[config.mk]
export PLATFORM = asap7
export DESIGN_NAME = adder_seq_ctrl
export DESIGN_NICKNAME = d
export VERILOG_FILES = /design/src/rtl/adder_seq_pkg.sv /design/src/rtl/adder4.sv /design/src/rtl/adder_seq_ctrl.sv
export SDC_FILE = /design/constraint.sdc
export NUM_CORES = 1
export LEC_CHECK = 0
export BUFFER_PORTS_ARGS = -buffer_cell BUFx2_ASAP7_75t_R
export CORE_MARGIN = 1
export CORE_UTILIZATION = 62
export CORNER = WC
export CTS_CLUSTER_SIZE = 40
export DETAILED_ROUTE_END_ITERATION = 8
export PLACE_DENSITY_LB_ADDON = 0.3
export REMOVE_ABC_BUFFERS = 1
export SYNTH_ARGS = -nofsm -noshare
export SYNTH_HDL_FRONTEND = slang
export SYNTH_SLANG_ARGS = --single-unit
[constraint.sdc]
# times in ps, capacitances in fF
create_clock -name clk_i -period 2070 [get_ports clk_i]
set_input_delay 414 -clock clk_i [delete_from_list [all_inputs] [get_ports clk_i]]
set_output_delay 414 -clock clk_i [all_outputs]
set_load 5 [all_outputs]
[src/rtl/adder_seq_pkg.sv]
// Shared types and constants for the nibble-serial add/subtract controller.
package adder_seq_pkg;

  typedef enum logic [1:0] {IDLE, CALC, DONE} adder_seq_state_t;

  localparam int NIBBLE_W = 4;

endpackage

[src/rtl/adder4.sv]
// 4-bit ripple adder slice with carry-in and carry-out.
module adder4 (
  input  logic [3:0] a_i,
  input  logic [3:0] b_i,
  input  logic       carry_i,
  output logic [3:0] sum_o,
  output logic       carry_o
);

  logic [4:0] w_full;

  assign w_full  = {1'b0, a_i} + {1'b0, b_i} + {4'b0000, carry_i};
  assign sum_o   = w_full[3:0];
  assign carry_o = w_full[4];

endmodule

[src/rtl/adder_seq_ctrl.sv]
// Multi-cycle WIDTH-bit add/subtract that reuses one adder4 slice, LSB nibble first,
// with ready/valid handshakes on both the command and the result side.
module adder_seq_ctrl
  import adder_seq_pkg::*;
#(
  parameter int WIDTH = 32
) (
  input  logic             clk_i,
  input  logic             rst_i,
  input  logic             valid_i,
  output logic             ready_o,
  input  logic [WIDTH-1:0] a_i,
  input  logic [WIDTH-1:0] b_i,
  input  logic             carry_i,
  input  logic             sub_i,
  output logic             valid_o,
  input  logic             ready_i,
  output logic [WIDTH-1:0] sum_o,
  output logic             carry_o
);

  localparam int NIB_N = WIDTH / NIBBLE_W;
  localparam int CNT_W = $clog2(NIB_N);

  if (((WIDTH % NIBBLE_W) != 0) || (WIDTH < 8)) begin : g_bad_width
    $error("adder_seq_ctrl: WIDTH must be a multiple of 4 and >= 8");
  end

  adder_seq_state_t    r_state;
  logic [CNT_W-1:0]    r_cnt;
  logic [WIDTH-1:0]    r_a;
  logic [WIDTH-1:0]    r_b;
  logic [WIDTH-1:0]    r_sum;
  logic                r_c;

  logic [NIBBLE_W-1:0] w_a_nib;
  logic [NIBBLE_W-1:0] w_b_nib;
  logic [NIBBLE_W-1:0] w_sum_nib;
  logic                w_cout;
  logic                w_last;

  // Operand nibble mux: a decoded select keeps every index a constant.
  always_comb begin
    w_a_nib = '0;
    w_b_nib = '0;
    for (int unsigned i = 0; i < NIB_N; i++) begin
      if (r_cnt == CNT_W'(i)) begin
        w_a_nib = r_a[i*NIBBLE_W +: NIBBLE_W];
        w_b_nib = r_b[i*NIBBLE_W +: NIBBLE_W];
      end
    end
  end

  assign w_last = (r_cnt == CNT_W'(NIB_N - 1));

  adder4 u_slice (
    .a_i     (w_a_nib),
    .b_i     (w_b_nib),
    .carry_i (r_c),
    .sum_o   (w_sum_nib),
    .carry_o (w_cout)
  );

  always_ff @(posedge clk_i) begin
    if (rst_i) begin
      r_state <= IDLE;
      r_cnt   <= '0;
      r_a     <= '0;
      r_b     <= '0;
      r_sum   <= '0;
      r_c     <= 1'b0;
    end else begin
      case (r_state)
        IDLE: begin
          if (valid_i) begin
            r_a     <= a_i;
            r_b     <= sub_i ? ~b_i : b_i;
            r_c     <= sub_i ? 1'b1 : carry_i;
            r_cnt   <= '0;
            r_state <= CALC;
          end
        end
        CALC: begin
          for (int unsigned i = 0; i < NIB_N; i++) begin
            if (r_cnt == CNT_W'(i)) r_sum[i*NIBBLE_W +: NIBBLE_W] <= w_sum_nib;
          end
          r_c <= w_cout;
          if (w_last) begin
            r_cnt   <= '0;
            r_state <= DONE;
          end else begin
            r_cnt   <= r_cnt + CNT_W'(1);
          end
        end
        DONE: begin
          if (ready_i) r_state <= IDLE;
        end
        default: r_state <= IDLE;
      endcase
    end
  end

  assign ready_o = (r_state == IDLE) && !rst_i;
  assign valid_o = (r_state == DONE);
  assign sum_o   = r_sum;
  assign carry_o = r_c;

endmodule

[asap7_excerpts/config.mk]
# Excerpt of asap7/config.mk
# A value set with ?= is a default, which the design's own settings replace.
export DONT_USE_CELLS          = *x1p*_ASAP7* *xp*_ASAP7*
export DONT_USE_CELLS          += SDF* ICG*
export PLACE_DENSITY ?= 0.60
export MIN_ROUTING_LAYER       ?= M2
export MIN_CLK_ROUTING_LAYER   ?= M4
export MAX_ROUTING_LAYER       ?= M7
[asap7_excerpts/tech.lef]
# Excerpt of asap7/lef/asap7_tech_1x_201209.lef
LAYER M1
  TYPE ROUTING ;
  DIRECTION VERTICAL ;
  PITCH 0.036 ;
  WIDTH 0.018 ;
END M1
LAYER M2
  TYPE ROUTING ;
  DIRECTION HORIZONTAL ;
  WIDTH 0.018 ;
  PITCH 0.045 0.036 ;
END M2
LAYER M3
  TYPE ROUTING ;
  DIRECTION VERTICAL ;
  PITCH 0.036 ;
  WIDTH 0.018 ;
END M3
LAYER M4
  TYPE ROUTING ;
  DIRECTION HORIZONTAL ;
  PITCH 0.048 ;
  WIDTH 0.024 ;
END M4
LAYER M5
  TYPE ROUTING ;
  DIRECTION VERTICAL ;
  PITCH 0.048 ;
  WIDTH 0.024 ;
END M5
LAYER M6
  TYPE ROUTING ;
  DIRECTION HORIZONTAL ;
  PITCH 0.064 ;
  WIDTH 0.032 ;
END M6
LAYER M7
  TYPE ROUTING ;
  DIRECTION VERTICAL ;
  PITCH 0.064 ;
  WIDTH 0.032 ;
  TYPE ROUTING ;
  DIRECTION VERTICAL ;
END M7
# Excerpt of asap7/lef/asap7sc7p5t_28_R_1x_220121a.lef
SITE asap7sc7p5t
  CLASS CORE ;
  SIZE 0.054 BY 0.270 ;
END asap7sc7p5t
[asap7_excerpts/setRC.tcl]
# Excerpt of asap7/setRC.tcl
# kohm/um and fF/um, for estimates until the routed wires are extracted.
set_layer_rc -layer M2 -resistance 4.62311E-02 -capacitance 1.84542E-01
set_layer_rc -layer M3 -resistance 3.63251E-02 -capacitance 1.53955E-01
set_layer_rc -layer M4 -resistance 2.03083E-02 -capacitance 1.89434E-01
set_layer_rc -layer M5 -resistance 1.93005E-02 -capacitance 1.71593E-01
set_layer_rc -layer M6 -resistance 1.18619E-02 -capacitance 1.76146E-01
set_layer_rc -layer M7 -resistance 1.25311E-02 -capacitance 1.47030E-01
set_wire_rc -signal -resistance 3.23151E-02 -capacitance 1.73323E-01
set_wire_rc -clock -resistance 5.13971E-02 -capacitance 1.44549E-01
[asap7_excerpts/cells.lib]
/* Excerpt of the cell library that the flow read, with its values unchanged. Cells: for some kinds
   of gate, the type with the most instances after synthesis of the first run. It also covers part
   of the worst setup path after synthesis of the first run. Delay tables are given for some arcs of
   that path. Units and nominal conditions, the same in each file, are given once. Everything else
   is left out. */
/* asap7/lib/NLDM/asap7sc7p5t_INVBUF_RVT_SS_nldm_220122.lib.gz */
library (asap7sc7p5t_INVBUF_RVT_SS_nldm_211120) {
  delay_model : table_lookup;
  capacitive_load_unit (1,ff);
  leakage_power_unit : "1pW";
  time_unit : "1ps";
  voltage_unit : "1V";
  nom_temperature : 100;
  nom_voltage : 0.63;
  operating_conditions (PVT_0P63V_100C) {
    process : 1;
    temperature : 100;
    voltage : 0.63;
  }
  lu_table_template (delay_template_7x7_x1) {
    variable_1 : input_net_transition;
    variable_2 : total_output_net_capacitance;
  }
  cell (BUFx2_ASAP7_75t_R) {
    area : 0.0729;
    leakage_power () {
      value : 1885.9;
    }
    pin (Y) {
      direction : output;
      function : "A";
      timing () {
        related_pin : "A";
        timing_sense : positive_unate;
        timing_type : combinational;
        cell_rise (delay_template_7x7_x1) {
          index_1 ("5, 10, 20, 40, 80, 160, 320");
          index_2 ("1.44, 2.88, 5.76, 11.52, 23.04, 46.08, 92.16");
          values ( \
            "24.4071, 29.7048, 39.3654, 58.0474, 95.0163, 168.819, 316.285", \
            "26.3042, 31.6256, 41.1868, 59.9505, 96.839, 170.67, 318.201", \
            "29.897, 35.1704, 44.8399, 63.53, 100.531, 174.337, 321.807", \
            "36.702, 41.9959, 51.6744, 70.2806, 107.291, 181.112, 328.579", \
            "46.8935, 52.3365, 62.1418, 80.8792, 117.768, 191.583, 339.081", \
            "60.9308, 66.7068, 76.5867, 95.437, 132.318, 205.994, 353.48", \
            "79.8397, 86.3696, 96.8407, 115.442, 152.355, 226.391, 373.977" \
          );
        }
      }
    }
    pin (A) {
      direction : input;
      capacitance : 0.5065;
    }
  }
}
/* asap7/lib/NLDM/asap7sc7p5t_OA_RVT_SS_nldm_211120.lib.gz */
library (asap7sc7p5t_OA_RVT_SS_nldm_211120) {
  cell (OA211x2_ASAP7_75t_R) {
    area : 0.11664;
    leakage_power () {
      value : 2244.72;
    }
    pin (Y) {
      direction : output;
      function : "(A1 * B * C) + (A2 * B * C)";
    }
    pin (A1) {
      direction : input;
      capacitance : 0.452518;
    }
    pin (A2) {
      direction : input;
      capacitance : 0.481403;
    }
    pin (B) {
      direction : input;
      capacitance : 0.364942;
    }
    pin (C) {
      direction : input;
      capacitance : 0.375156;
    }
  }
}
/* asap7/lib/NLDM/asap7sc7p5t_SEQ_RVT_SS_nldm_220123.lib */
library (asap7sc7p5t_SEQ_RVT_SS_nldm_220123) {
  cell (DFFHQNx1_ASAP7_75t_R) {
    area : 0.2916;
    leakage_power () {
      value : 3148.24;
    }
    pin (QN) {
      direction : output;
      function : "IQN";
    }
    pin (CLK) {
      direction : input;
      capacitance : 0.446638;
    }
    pin (D) {
      direction : input;
      capacitance : 0.524726;
    }
    ff (IQN,IQNN) {
      clocked_on : "CLK";
      next_state : "!D";
    }
  }
}
/* asap7/lib/NLDM/asap7sc7p5t_SIMPLE_RVT_SS_nldm_211120.lib.gz */
library (asap7sc7p5t_SIMPLE_RVT_SS_nldm_211120) {
  lu_table_template (delay_template_7x7_x1) {
    variable_1 : input_net_transition;
    variable_2 : total_output_net_capacitance;
  }
  cell (AND3x1_ASAP7_75t_R) {
    area : 0.08748;
    pin (Y) {
      direction : output;
      function : "(A * B * C)";
      timing () {
        related_pin : "C";
        timing_sense : positive_unate;
        timing_type : combinational;
        cell_rise (delay_template_7x7_x1) {
          index_1 ("5, 10, 20, 40, 80, 160, 320");
          index_2 ("0.72, 1.44, 2.88, 5.76, 11.52, 23.04, 46.08");
          values ( \
            "34.1671, 40.0659, 50.325, 69.287, 106.292, 179.949, 327.05", \
            "35.3801, 41.2775, 51.5243, 70.4893, 107.495, 181.143, 328.236", \
            "37.4584, 43.3285, 53.571, 72.5493, 109.565, 183.218, 330.315", \
            "41.2338, 47.1267, 57.3482, 76.3289, 113.352, 187.009, 334.128", \
            "47.3412, 53.3992, 63.8947, 83.0765, 120.132, 193.68, 340.797", \
            "56.6691, 63.0106, 73.7099, 93.0475, 130.483, 204.179, 351.303", \
            "70.0145, 76.8904, 88.2058, 107.824, 145.312, 219.354, 366.719" \
          );
        }
      }
    }
    pin (A) {
      direction : input;
      capacitance : 0.548668;
    }
    pin (B) {
      direction : input;
      capacitance : 0.511133;
    }
    pin (C) {
      direction : input;
      capacitance : 0.510343;
    }
  }
}
---- Cells and area after synthesis of the first run, for the excerpt's cell types ----
cells by type
  cell type         number  area (um^2)
  BUFx2             126     9.185
  DFFHQNx1          102     29.743
  OA211x2           99      11.547
  AND3x1            12      1.050
  other types (31)  312     30.020
  total             651     81.546

---- Worst setup path after synthesis of the first run, arc by arc ----
OpenSTA, ideal clock, no wires.
launch
  kind .................................... in2out
  arrival at the input port ............... 414.0 ps
arcs
  cell type  pins    edges         slew at the input (ps)  fanout  load capacitance (fF)  cell delay (ps)
  INVx1      A -> Y  fall -> rise  0.0                     2       1.01                   10.1
  BUFx2      A -> Y  rise -> rise  17.8                    10      4.93                   41.3
  BUFx2      A -> Y  rise -> rise  40.6                    10      5.32                   50.3
  AND3x1     C -> Y  rise -> rise  43.5                    1       5.00                   71.9
end of the path
  arrival ................................. 587.6 ps
  required time ........................... 1656.0 ps
  slack ................................... 1068.4 ps

==> summary.md, run 1 <==
| Metric | Value |
|---|---|
| Post-Layout Cell Count | `729` |
| Crit-path cells | `BUFx2 > INVx3 > AND3x1 > BUFx2` |
| Max-Cap Viols | `0` |
| Crit start category | `input port` |
| Antenna diode instance count | `0` |
| Die height | `13.5 µm` |
| Filler cells | `660` |
| First-pass GRT wire length | `2230 µm` |
| Largest net degree at the start of global routing | `81` |
| Global placement routability congestion | `0.536` |
| DRT Pass-1 Iters | `4` |
| Delay-heaviest family, CP | `buffers and inverters` |
| Total power draw | `0.107 mW` |
| # setup viols final | `0` |
| FMAX | `967 MHz` |
| Synth Flop Type | `DFFHQNx1` |
| Placed Area | `82.2 µm²` |
| Yosys Warn Count | `1` |
| Drt via density | `6.97` |
| Clock slew at reported path FFs | `41 ps` |
| Leakage | `1040 nW` |
| Final period util | `49.9%` |
| Setup bufs post-CTS | `0` |
| Most frequent cells in the layout | `BUFx2 (110), DFFHQNx1 (102), OA211x2 (99), NAND2x1 (93), INVx1 (52)` |
| Critical Path Sink Type | `output port` |
| Pre-CTS setup slack | `1033 ps` |
| Wire length per cell | `1.87 µm` |
| Critical path class | `in2out` |
| Mapped Area | `81.5 µm²` |
| Number of global-route vias before repair | `5,018` |
| GRT Util Overall | `9.48%` |
| #FFs+latches synth | `102` |
| CTS tree | `built` |
| Synth async-reset ratio | `0%` |
| Resized cells post-CTS | `0` |
| Clock sinks | `102` |
| Total wire length | `1370 µm` |
| DR vias | `5,078` |
| Most common cell after layout, fill and taps aside | `BUFx2` |
| Site Rows | `42` |
| Required @ worst endpoint | `1656 ps` |
| Final ANT Viol Nets | `0` |
| Crit path top cell by count | `BUFx2` |
| Die Span X | `13.5 µm` |
| Max Root-Sink Buffers | `2` |
| Distinct cells, synth | `35` |
| CTS root buf | `BUFx4` |
| Final core occ | `65.6%` |
| PwrDens | `1260 nW/µm²` |
| Post-synthesis average cell area | `0.125 µm²` |
| Cells after Synth | `651` |
| Rel. slew slack | `6.78%` |
| Worst Hold Class | `reg2reg` |
| Register area share after synthesis | `36.5%` |
| Minimum clock period | `1034 ps` |
| Critical Path AT | `620 ps` |
| CP Buf/Inv Count | `3` |
| RSZ-0062 raised after global routing | `no` |
| Core ar. | `129 µm²` |
| Cts bufs inserted | `9` |
| Layout Skew | `7.73 ps` |
| Starting DRT DRC Count | `174` |
| Maximum vdd drop | `0.528 mV` |
| Dpl cells | `714` |
| Clock latency on the worst-skew pair | `97 ps` |
| Buffers on Ports | `104` |
| Status | `finished clean` |
| Final slew viol count | `0` |
| # DRC | `0` |
| Die area | `181 µm²` |
| Cts hold-fix bufs | `0` |
| Area grow syn2layout | `3.99%` |
| Worst-case hold slack | `113 ps` |
| Design area | `84.8 µm²` |
| Crit-path max cell delay | `71 ps` |
| Nets | `713` |
| Share of cells above drive strength 1 | `49.8%` |
| Crit-path slowest cell | `INVx3` |
| Max FO, Critical Path | `56` |
| Total gr overflow | `0` |
| IO Pins | `105` |
| Post-DP HPWL | `989 µm` |
| Setup slack after layout | `1036 ps` |
| Setup tns final | `0 ps` |
| Initial Utilization | `63.1%` |
| Final hold vios | `0` |
| Worst Tran Pin Value | `298 ps` |
| CTS H-tree depth | `3` |
[worst register-to-register path, delay by kind of cell (launching register included)]
family | cells | stage delay [ps]
AND/OR/NAND/NOR | 3 | 204
buffers and inverters | 3 | 220
adder cells (fa/ha/maj) | 2 | 269
AO/OA/AOI/OAI | 3 | 151
flip-flops | 1 | 80
[registers in the layout, summed over array words and instances, names as in the netlist]
| signal | cells |
|---|---|
| r_b | 32 |
| r_state | 2 |
| r_cnt | 3 |
| sum_o | 32 |
| r_a | 32 |
| carry_o | 1 |
[metal layers]
layer  wire (µm)  global-route usage, %  share of wire [%]  up-vias
M7             0                      0                  0        -
M2           516                   21.1                 38     2696
M3           676                   18.6                 50      242
M4           113                   2.94                8.3       60
M5            58                   3.76                4.2        0
M1             -                      -                  -     2080
M6             0                      0                  0        0
[Yosys cell counts, drive strengths merged, types with 2 or more instances]
cell,n,share of area [%]
AOI21,3,0.43
XNOR2,3,0.59
AO21,5,0.54
NAND2,93,10
OR2,16,1.8
OAI22,4,0.72
AND2,13,1.4
NOR2,4,0.43
OA21,15,1.9
FA,2,0.50
AO221,2,0.38
AND3,12,1.3
OAI21,5,0.72
INV,55,3.0
OA22,9,1.6
OR4,5,0.63
AND4,4,0.50
BUF,132,12
DFFHQN,102,36
OR3,28,3.0
XOR2,32,6.3
AND5,2,0.29
OA211,99,14
[where the power goes]
group,internal (mW),switching (mW)
logic,0.0108,0.00985
clock network,0.0194,0.0150
registers,0.0492,0.00199
total,0.0793,0.0268
[kinds of logic after synthesis]
group	Yosys count	share of synthesized area [%]
compound gates	147	21.5
xor+xnor	35	6.88
flops	102	36.5
buf+inv	187	15.2
simple gates	177	19.3
fa+ha+maj	3	0.662
[final timing paths]
kind / cells after the start / endpoint / startpoint / slack, ps
max: 4 / ready_o / rst_i / 1036
min: 2 / sum_o[8] / sum_o[8] / 113
max reg2reg: 11 / sum_o[1] / r_cnt[1] / 1147
min reg2reg: 2 / sum_o[8] / sum_o[8] / 113
[layout make-up]
type / count / area, µm² / area share, %
clock buffer: 13 / 2.43 / 2.87
tap: 84 / 2.45 / 2.89
timing repair buffer: 111 / 8.14 / 9.59
sequential: 102 / 29.7 / 35.1
multi-input combinational: 362 / 39.4 / 46.5
inverter: 55 / 2.46 / 2.91
clock inverter: 2 / 0.146 / 0.172
Note: power is estimated with default switching activity, not from simulation.
==> inputs of run 2 (changes only) <==
CORE_UTILIZATION = 57   (was 62)
clock period = 1030 ps   (was 2070 ps; I/O delays follow)
==> run 2 against run 1 <==
Via count increased by 1.0%. Highest routed layer unchanged. Clock power rose by 74%. Global-route usage decreased by 0.48 points. Sequential share of layout area up 0.073 points. Core utilization is 5.9 points lower. Non-clock buffer count up 1. Clock-buffer cell count rose by 3.
==> summary.md, run 2 (synthesis results as in run 1) <==
| Metric | Value |
|---|---|
| Status | `finished clean` |
| Critical path class | `reg2reg` |
| Layout Skew | `6.98 ps` |
| Cts bufs inserted | `9` |
| Pre-CTS setup slack | `247 ps` |
| Clock latency on the worst-skew pair | `97 ps` |
| Clk pwr share | `29.1%` |
| Reg2reg start | `r_cnt[1]` |
| Dpl cells | `719` |
| Minimum clock period | `793 ps` |
| Cts hold-fix bufs | `0` |
| Final core occ | `59.7%` |
| Total gr overflow | `0` |
| Final slew viol count | `0` |
| Reg2reg path depth | `11` |
| Critical Path AT | `887 ps` |
| Logic pwr share | `20.4%` |
| Antenna diode instance count | `0` |
| Filler cells | `783` |
| Switching part of the total | `25.5%` |
| Most common cell after layout, fill and taps aside | `BUFx2` |
| First-pass GRT wire length | `2280 µm` |
| # setup viols final | `0` |
| RSZ-0062 raised after global routing | `no` |
| CTS H-tree depth | `3` |
| Hold Path End | `sum_o[16]` |
| Maximum vdd drop | `0.816 mV` |
| Worst hold path stage count | `2` |
| Resized cells post-CTS | `0` |
| Die area | `195 µm²` |
| Starting DRT DRC Count | `218` |
| DR vias | `5,130` |
| Worst Hold Class | `reg2reg` |
| # DRC | `0` |
| Buffers on Ports | `104` |
| Final hold vios | `0` |
| Hold Startpoint | `sum_o[16]` |
| P_int | `0.152 mW` |
| Drt via density | `6.98` |
| Final period util | `77.0%` |
| Sequential share of power | `50.6%` |
| PwrDens | `2430 nW/µm²` |
| Clock slew at reported path FFs | `41 ps` |
| Setup slack after layout | `237 ps` |
| Max FO, Critical Path | `16` |
| Total power draw | `0.206 mW` |
| Share of cells above drive strength 1 | `49.9%` |
| Number of global-route vias before repair | `4,888` |
| Most frequent cells in the layout | `BUFx2 (112), DFFHQNx1 (102), OA211x2 (99), NAND2x1 (93), INVx1 (52)` |
| Max-Cap Viols | `0` |
| FMAX | `1260 MHz` |
| Max Root-Sink Buffers | `2` |
| Area grow syn2layout | `3.77%` |
| Die Span X | `14.0 µm` |
| Nets | `714` |
| DRT Pass-1 Iters | `4` |
| Wire length per cell | `1.92 µm` |
| Largest net degree at the start of global routing | `100` |
| Rel. slew slack | `8.48%` |
| Final ANT Viol Nets | `0` |
| Required @ worst endpoint | `1124 ps` |
| IO Pins | `105` |
| Die height | `14.0 µm` |
| Net switching power | `0.0525 mW` |
| Critical Path Sink Type | `flip-flop` |
| Total wire length | `1410 µm` |
| Reg2reg setup slack | `237 ps` |
| Clock sinks | `102` |
| GRT Util Overall | `9.00%` |
| Worst Tran Pin Value | `293 ps` |
| Reg-to-Reg End | `sum_o[1]` |
| Initial Utilization | `57.5%` |
| Post-Layout Cell Count | `735` |
| Site Rows | `44` |
| CTS root buf | `BUFx4` |
| CTS tree | `built` |
| Crit start category | `flip-flop` |
| Setup bufs post-CTS | `0` |
| Leakage | `1040 nW` |
| Core ar. | `142 µm²` |
| Global placement routability congestion | `0.559` |
| Post-DP HPWL | `1060 µm` |
[run 2: power by group through the flow]
stage	Combinational (mW)	Sequential, mW	Clock, mW
after floorplan	0.0362	0.107	0
after global placement	0.0414	0.108	0
after detailed placement	0.0418	0.108	0
after CTS	0.0420	0.104	0.0604
after global routing	0.0441	0.104	0.0633
final	0.0419	0.104	0.0598
[run 2: worst max-delay path by stage]
stage	startpoint	to	slack, ps
final	r_cnt[1]	sum_o[1]	237
after global routing	r_cnt[1]	sum_o[1]	204
after CTS	r_cnt[1]	sum_o[1]	239
after detailed placement	r_cnt[1]	sum_o[1]	247
after global placement	r_cnt[1]	sum_o[1]	272
after floorplan	valid_i	r_b[0]	-16
[run 2: worst max-delay path, cell delays in order (launching register included)]
cell      delay [ps]
DFFHQNx1         169
INVx2             86
NAND2x1           98
OA22x2            62
AND3x1            37
OA21x2            38
FAx1              46
INVx1             37
FAx1              64
BUFx2             50
OR3x1             45
OA211x2           53
[run 2: per-layer routing]
metal  routed length (µm)  track usage [%]  vias up  part of all wire (%)
M1                      -                -     2083                     -
M6                      0                0        0                     0
M5                     67             3.35        0                   4.8
M3                    655             16.9      253                    47
M4                    116             3.37       65                   8.2
M7                      0                0        -                     0
M2                    568             20.4     2729                    40
[run 2: area by class of cell]
cell class	count	area, µm²	share of cell area [%]
Multi-Input combinational cell	362	39.4	46.6
Sequential cell	102	29.7	35.1
Timing Repair Buffer	112	8.24	9.73
Tap cell	88	2.57	3.03
Inverter	55	2.46	2.91
Clock buffer	16	2.19	2.58
[run 2: through the flow]
step,instance area (µm²),setup TNS [ps],hold WS (ps)
after floorplan,71.6,-705,115
after global placement,82.4,0,114
after detailed placement,82.4,0,115
after CTS,84.6,0,115
after global routing,84.6,0,117
final,84.6,0,114
==> inputs of run 3 (changes only) <==
clock period = 820 ps   (was 1030 ps; I/O delays follow)
==> run 3 against run 2 <==
Setup slack worse by 140 ps. Core utilization increased by 0.20 points. Sequential power grew 25%. Clock-buffer cell count unchanged. Combinational power up 27%. Worst hold slack worse by 30 ps. Critical endpoint unchanged.
==> summary.md, run 3 (synthesis results as in run 1) <==
| Metric | Value |
|---|---|
| Logic pwr share | `20.4%` |
| Worst Hold Class | `in2reg` |
| Dpl cells | `722` |
| Die Span X | `14.0 µm` |
| Cts bufs inserted | `9` |
| CTS root buf | `BUFx4` |
| Net switching power | `0.0668 mW` |
| Minimum clock period | `726 ps` |
| DR vias | `5,207` |
| Post-DP HPWL | `1060 µm` |
| Final ANT Viol Nets | `0` |
| Worst Tran Pin Value | `238 ps` |
| DRT Pass-1 Iters | `4` |
| Max FO, Critical Path | `19` |
| Clock sinks | `102` |
| Status | `finished clean` |
| Starting DRT DRC Count | `148` |
| Maximum vdd drop | `0.902 mV` |
| Die height | `14.0 µm` |
| Pre-CTS setup slack | `105 ps` |
| Critical Path AT | `817 ps` |
| Core ar. | `142 µm²` |
| Clk pwr share | `29.6%` |
| Largest net degree at the start of global routing | `90` |
| Total gr overflow | `0` |
| Top routing layer in use | `M5` |
| Share of cells above drive strength 1 | `50.2%` |
| Max-Cap Viols | `0` |
| Resized cells post-CTS | `0` |
| Filler cells | `754` |
| PwrDens | `3070 nW/µm²` |
| M4 WL | `131 µm` |
| # DRC | `0` |
| Post-Layout Cell Count | `738` |
| GRT Util Overall | `9.25%` |
| First-pass GRT wire length | `2330 µm` |
| Crit path top cell by count | `OA211x2` |
| Delay-heaviest family, CP | `buffers and inverters` |
| Required @ worst endpoint | `912 ps` |
| M3 WL | `682 µm` |
| Cts hold-fix bufs | `0` |
| Most frequent cells in the layout | `BUFx2 (115), DFFHQNx1 (102), OA211x2 (99), NAND2x1 (93), INVx1 (52)` |
| FMAX | `1380 MHz` |
| IO Pins | `105` |
| Total wire length | `1440 µm` |
| Final period util | `88.5%` |
| Switching part of the total | `25.7%` |
| Clock latency on the worst-skew pair | `98 ps` |
| Critical path class | `reg2reg` |
| Total power draw | `0.260 mW` |
| Critical Path Sink Type | `flip-flop` |
| Worst-case hold slack | `84.7 ps` |
| Initial Utilization | `57.5%` |
| Placed Area | `82.7 µm²` |
| Clock slew at reported path FFs | `43 ps` |
| Wire length per cell | `1.95 µm` |
| Setup slack after layout | `94.5 ps` |
| Die area | `195 µm²` |
| Nets | `717` |
| Site Rows | `44` |
| Crit-path cells | `BUFx2 > OR3x1 > OA211x2 > OA211x2 > FAx1 > INVx1 > FAx1 > BUFx2 > OR3x1 > OA211x2` |
| Routed length on M2 | `554 µm` |
| Final slew viol count | `0` |
| Rel. slew slack | `25.5%` |
| Crit-path max cell delay | `126 ps` |
| Design area | `84.9 µm²` |
| Final hold vios | `0` |
| CP Buf/Inv Count | `3` |
| # setup viols final | `0` |
| Most common cell after layout, fill and taps aside | `BUFx2` |
| Buffers on Ports | `104` |
| RSZ-0062 raised after global routing | `no` |
| Sequential share of power | `50.0%` |
| Setup bufs post-CTS | `0` |
| Max Root-Sink Buffers | `2` |
| CTS tree | `built` |
| Global placement routability congestion | `0.567` |
| Crit start category | `flip-flop` |
| Layout Skew | `7.77 ps` |
| Register area | `29.7 µm²` |
| Antenna diode instance count | `0` |
| Footprint of the multi-input gates | `39.4 µm²` |
| Leakage | `1040 nW` |
| P_int | `0.192 mW` |
| Number of global-route vias before repair | `5,003` |
| Area grow syn2layout | `4.11%` |
| CTS H-tree depth | `3` |
| Crit-path slowest cell | `DFFHQNx1` |
| Drt via density | `7.06` |
run 3: cell types whose count changed in the layout (fill, tap and decap cells not counted), sizes merged:
cell / delta
BUF: +3
run 3: worst paths after layout:
| path | start | to | slack, ps | depth (start not counted) |
|---|---|---|---|---|
| max | r_cnt[1] | sum_o[1] | 94 | 10 |
| min | rst_i | r_state[1] | 85 | 2 |
| max reg2reg | r_cnt[1] | sum_o[1] | 94 | 10 |
| min reg2reg | sum_o[24] | sum_o[24] | 114 | 2 |
run 3: metrics by stage:
| stage | setup TNS (ps) | utilization [%] |
|---|---|---|
| final | 0 | 59.9 |
| after global routing | 0 | 59.9 |
| after CTS | 0 | 59.9 |
| after detailed placement | 0 | 58.3 |
| after global placement | 0 | 58.3 |
| after floorplan | -11728 | - |
run 3: cell type report:
class | instances | share of cell area [%]
multi-input combinational | 362 | 46.4
clock buffer | 16 | 2.63
tap | 88 | 3.02
inverter | 55 | 2.90
timing repair buffer | 115 | 9.98
sequential | 102 | 35.0
run 3: power groups by stage:
stage / clock network, mW / registers, mW / logic (mW)
after floorplan: 0 / 0.134 / 0.0454
after global placement: 0 / 0.135 / 0.0524
after detailed placement: 0 / 0.135 / 0.0531
after CTS: 0.0776 / 0.130 / 0.0532
after global routing: 0.0809 / 0.130 / 0.0558
final: 0.0770 / 0.130 / 0.0531
run 3: routing by layer:
| layer | global-route usage (%) | up-vias |
|---|---|---|
| M7 | 0 | - |
| M6 | 0 | 0 |
| M5 | 4.05 | 0 |
| M4 | 3.10 | 75 |
| M3 | 17.4 | 294 |
| M2 | 20.8 | 2749 |
| M1 | - | 2089 |
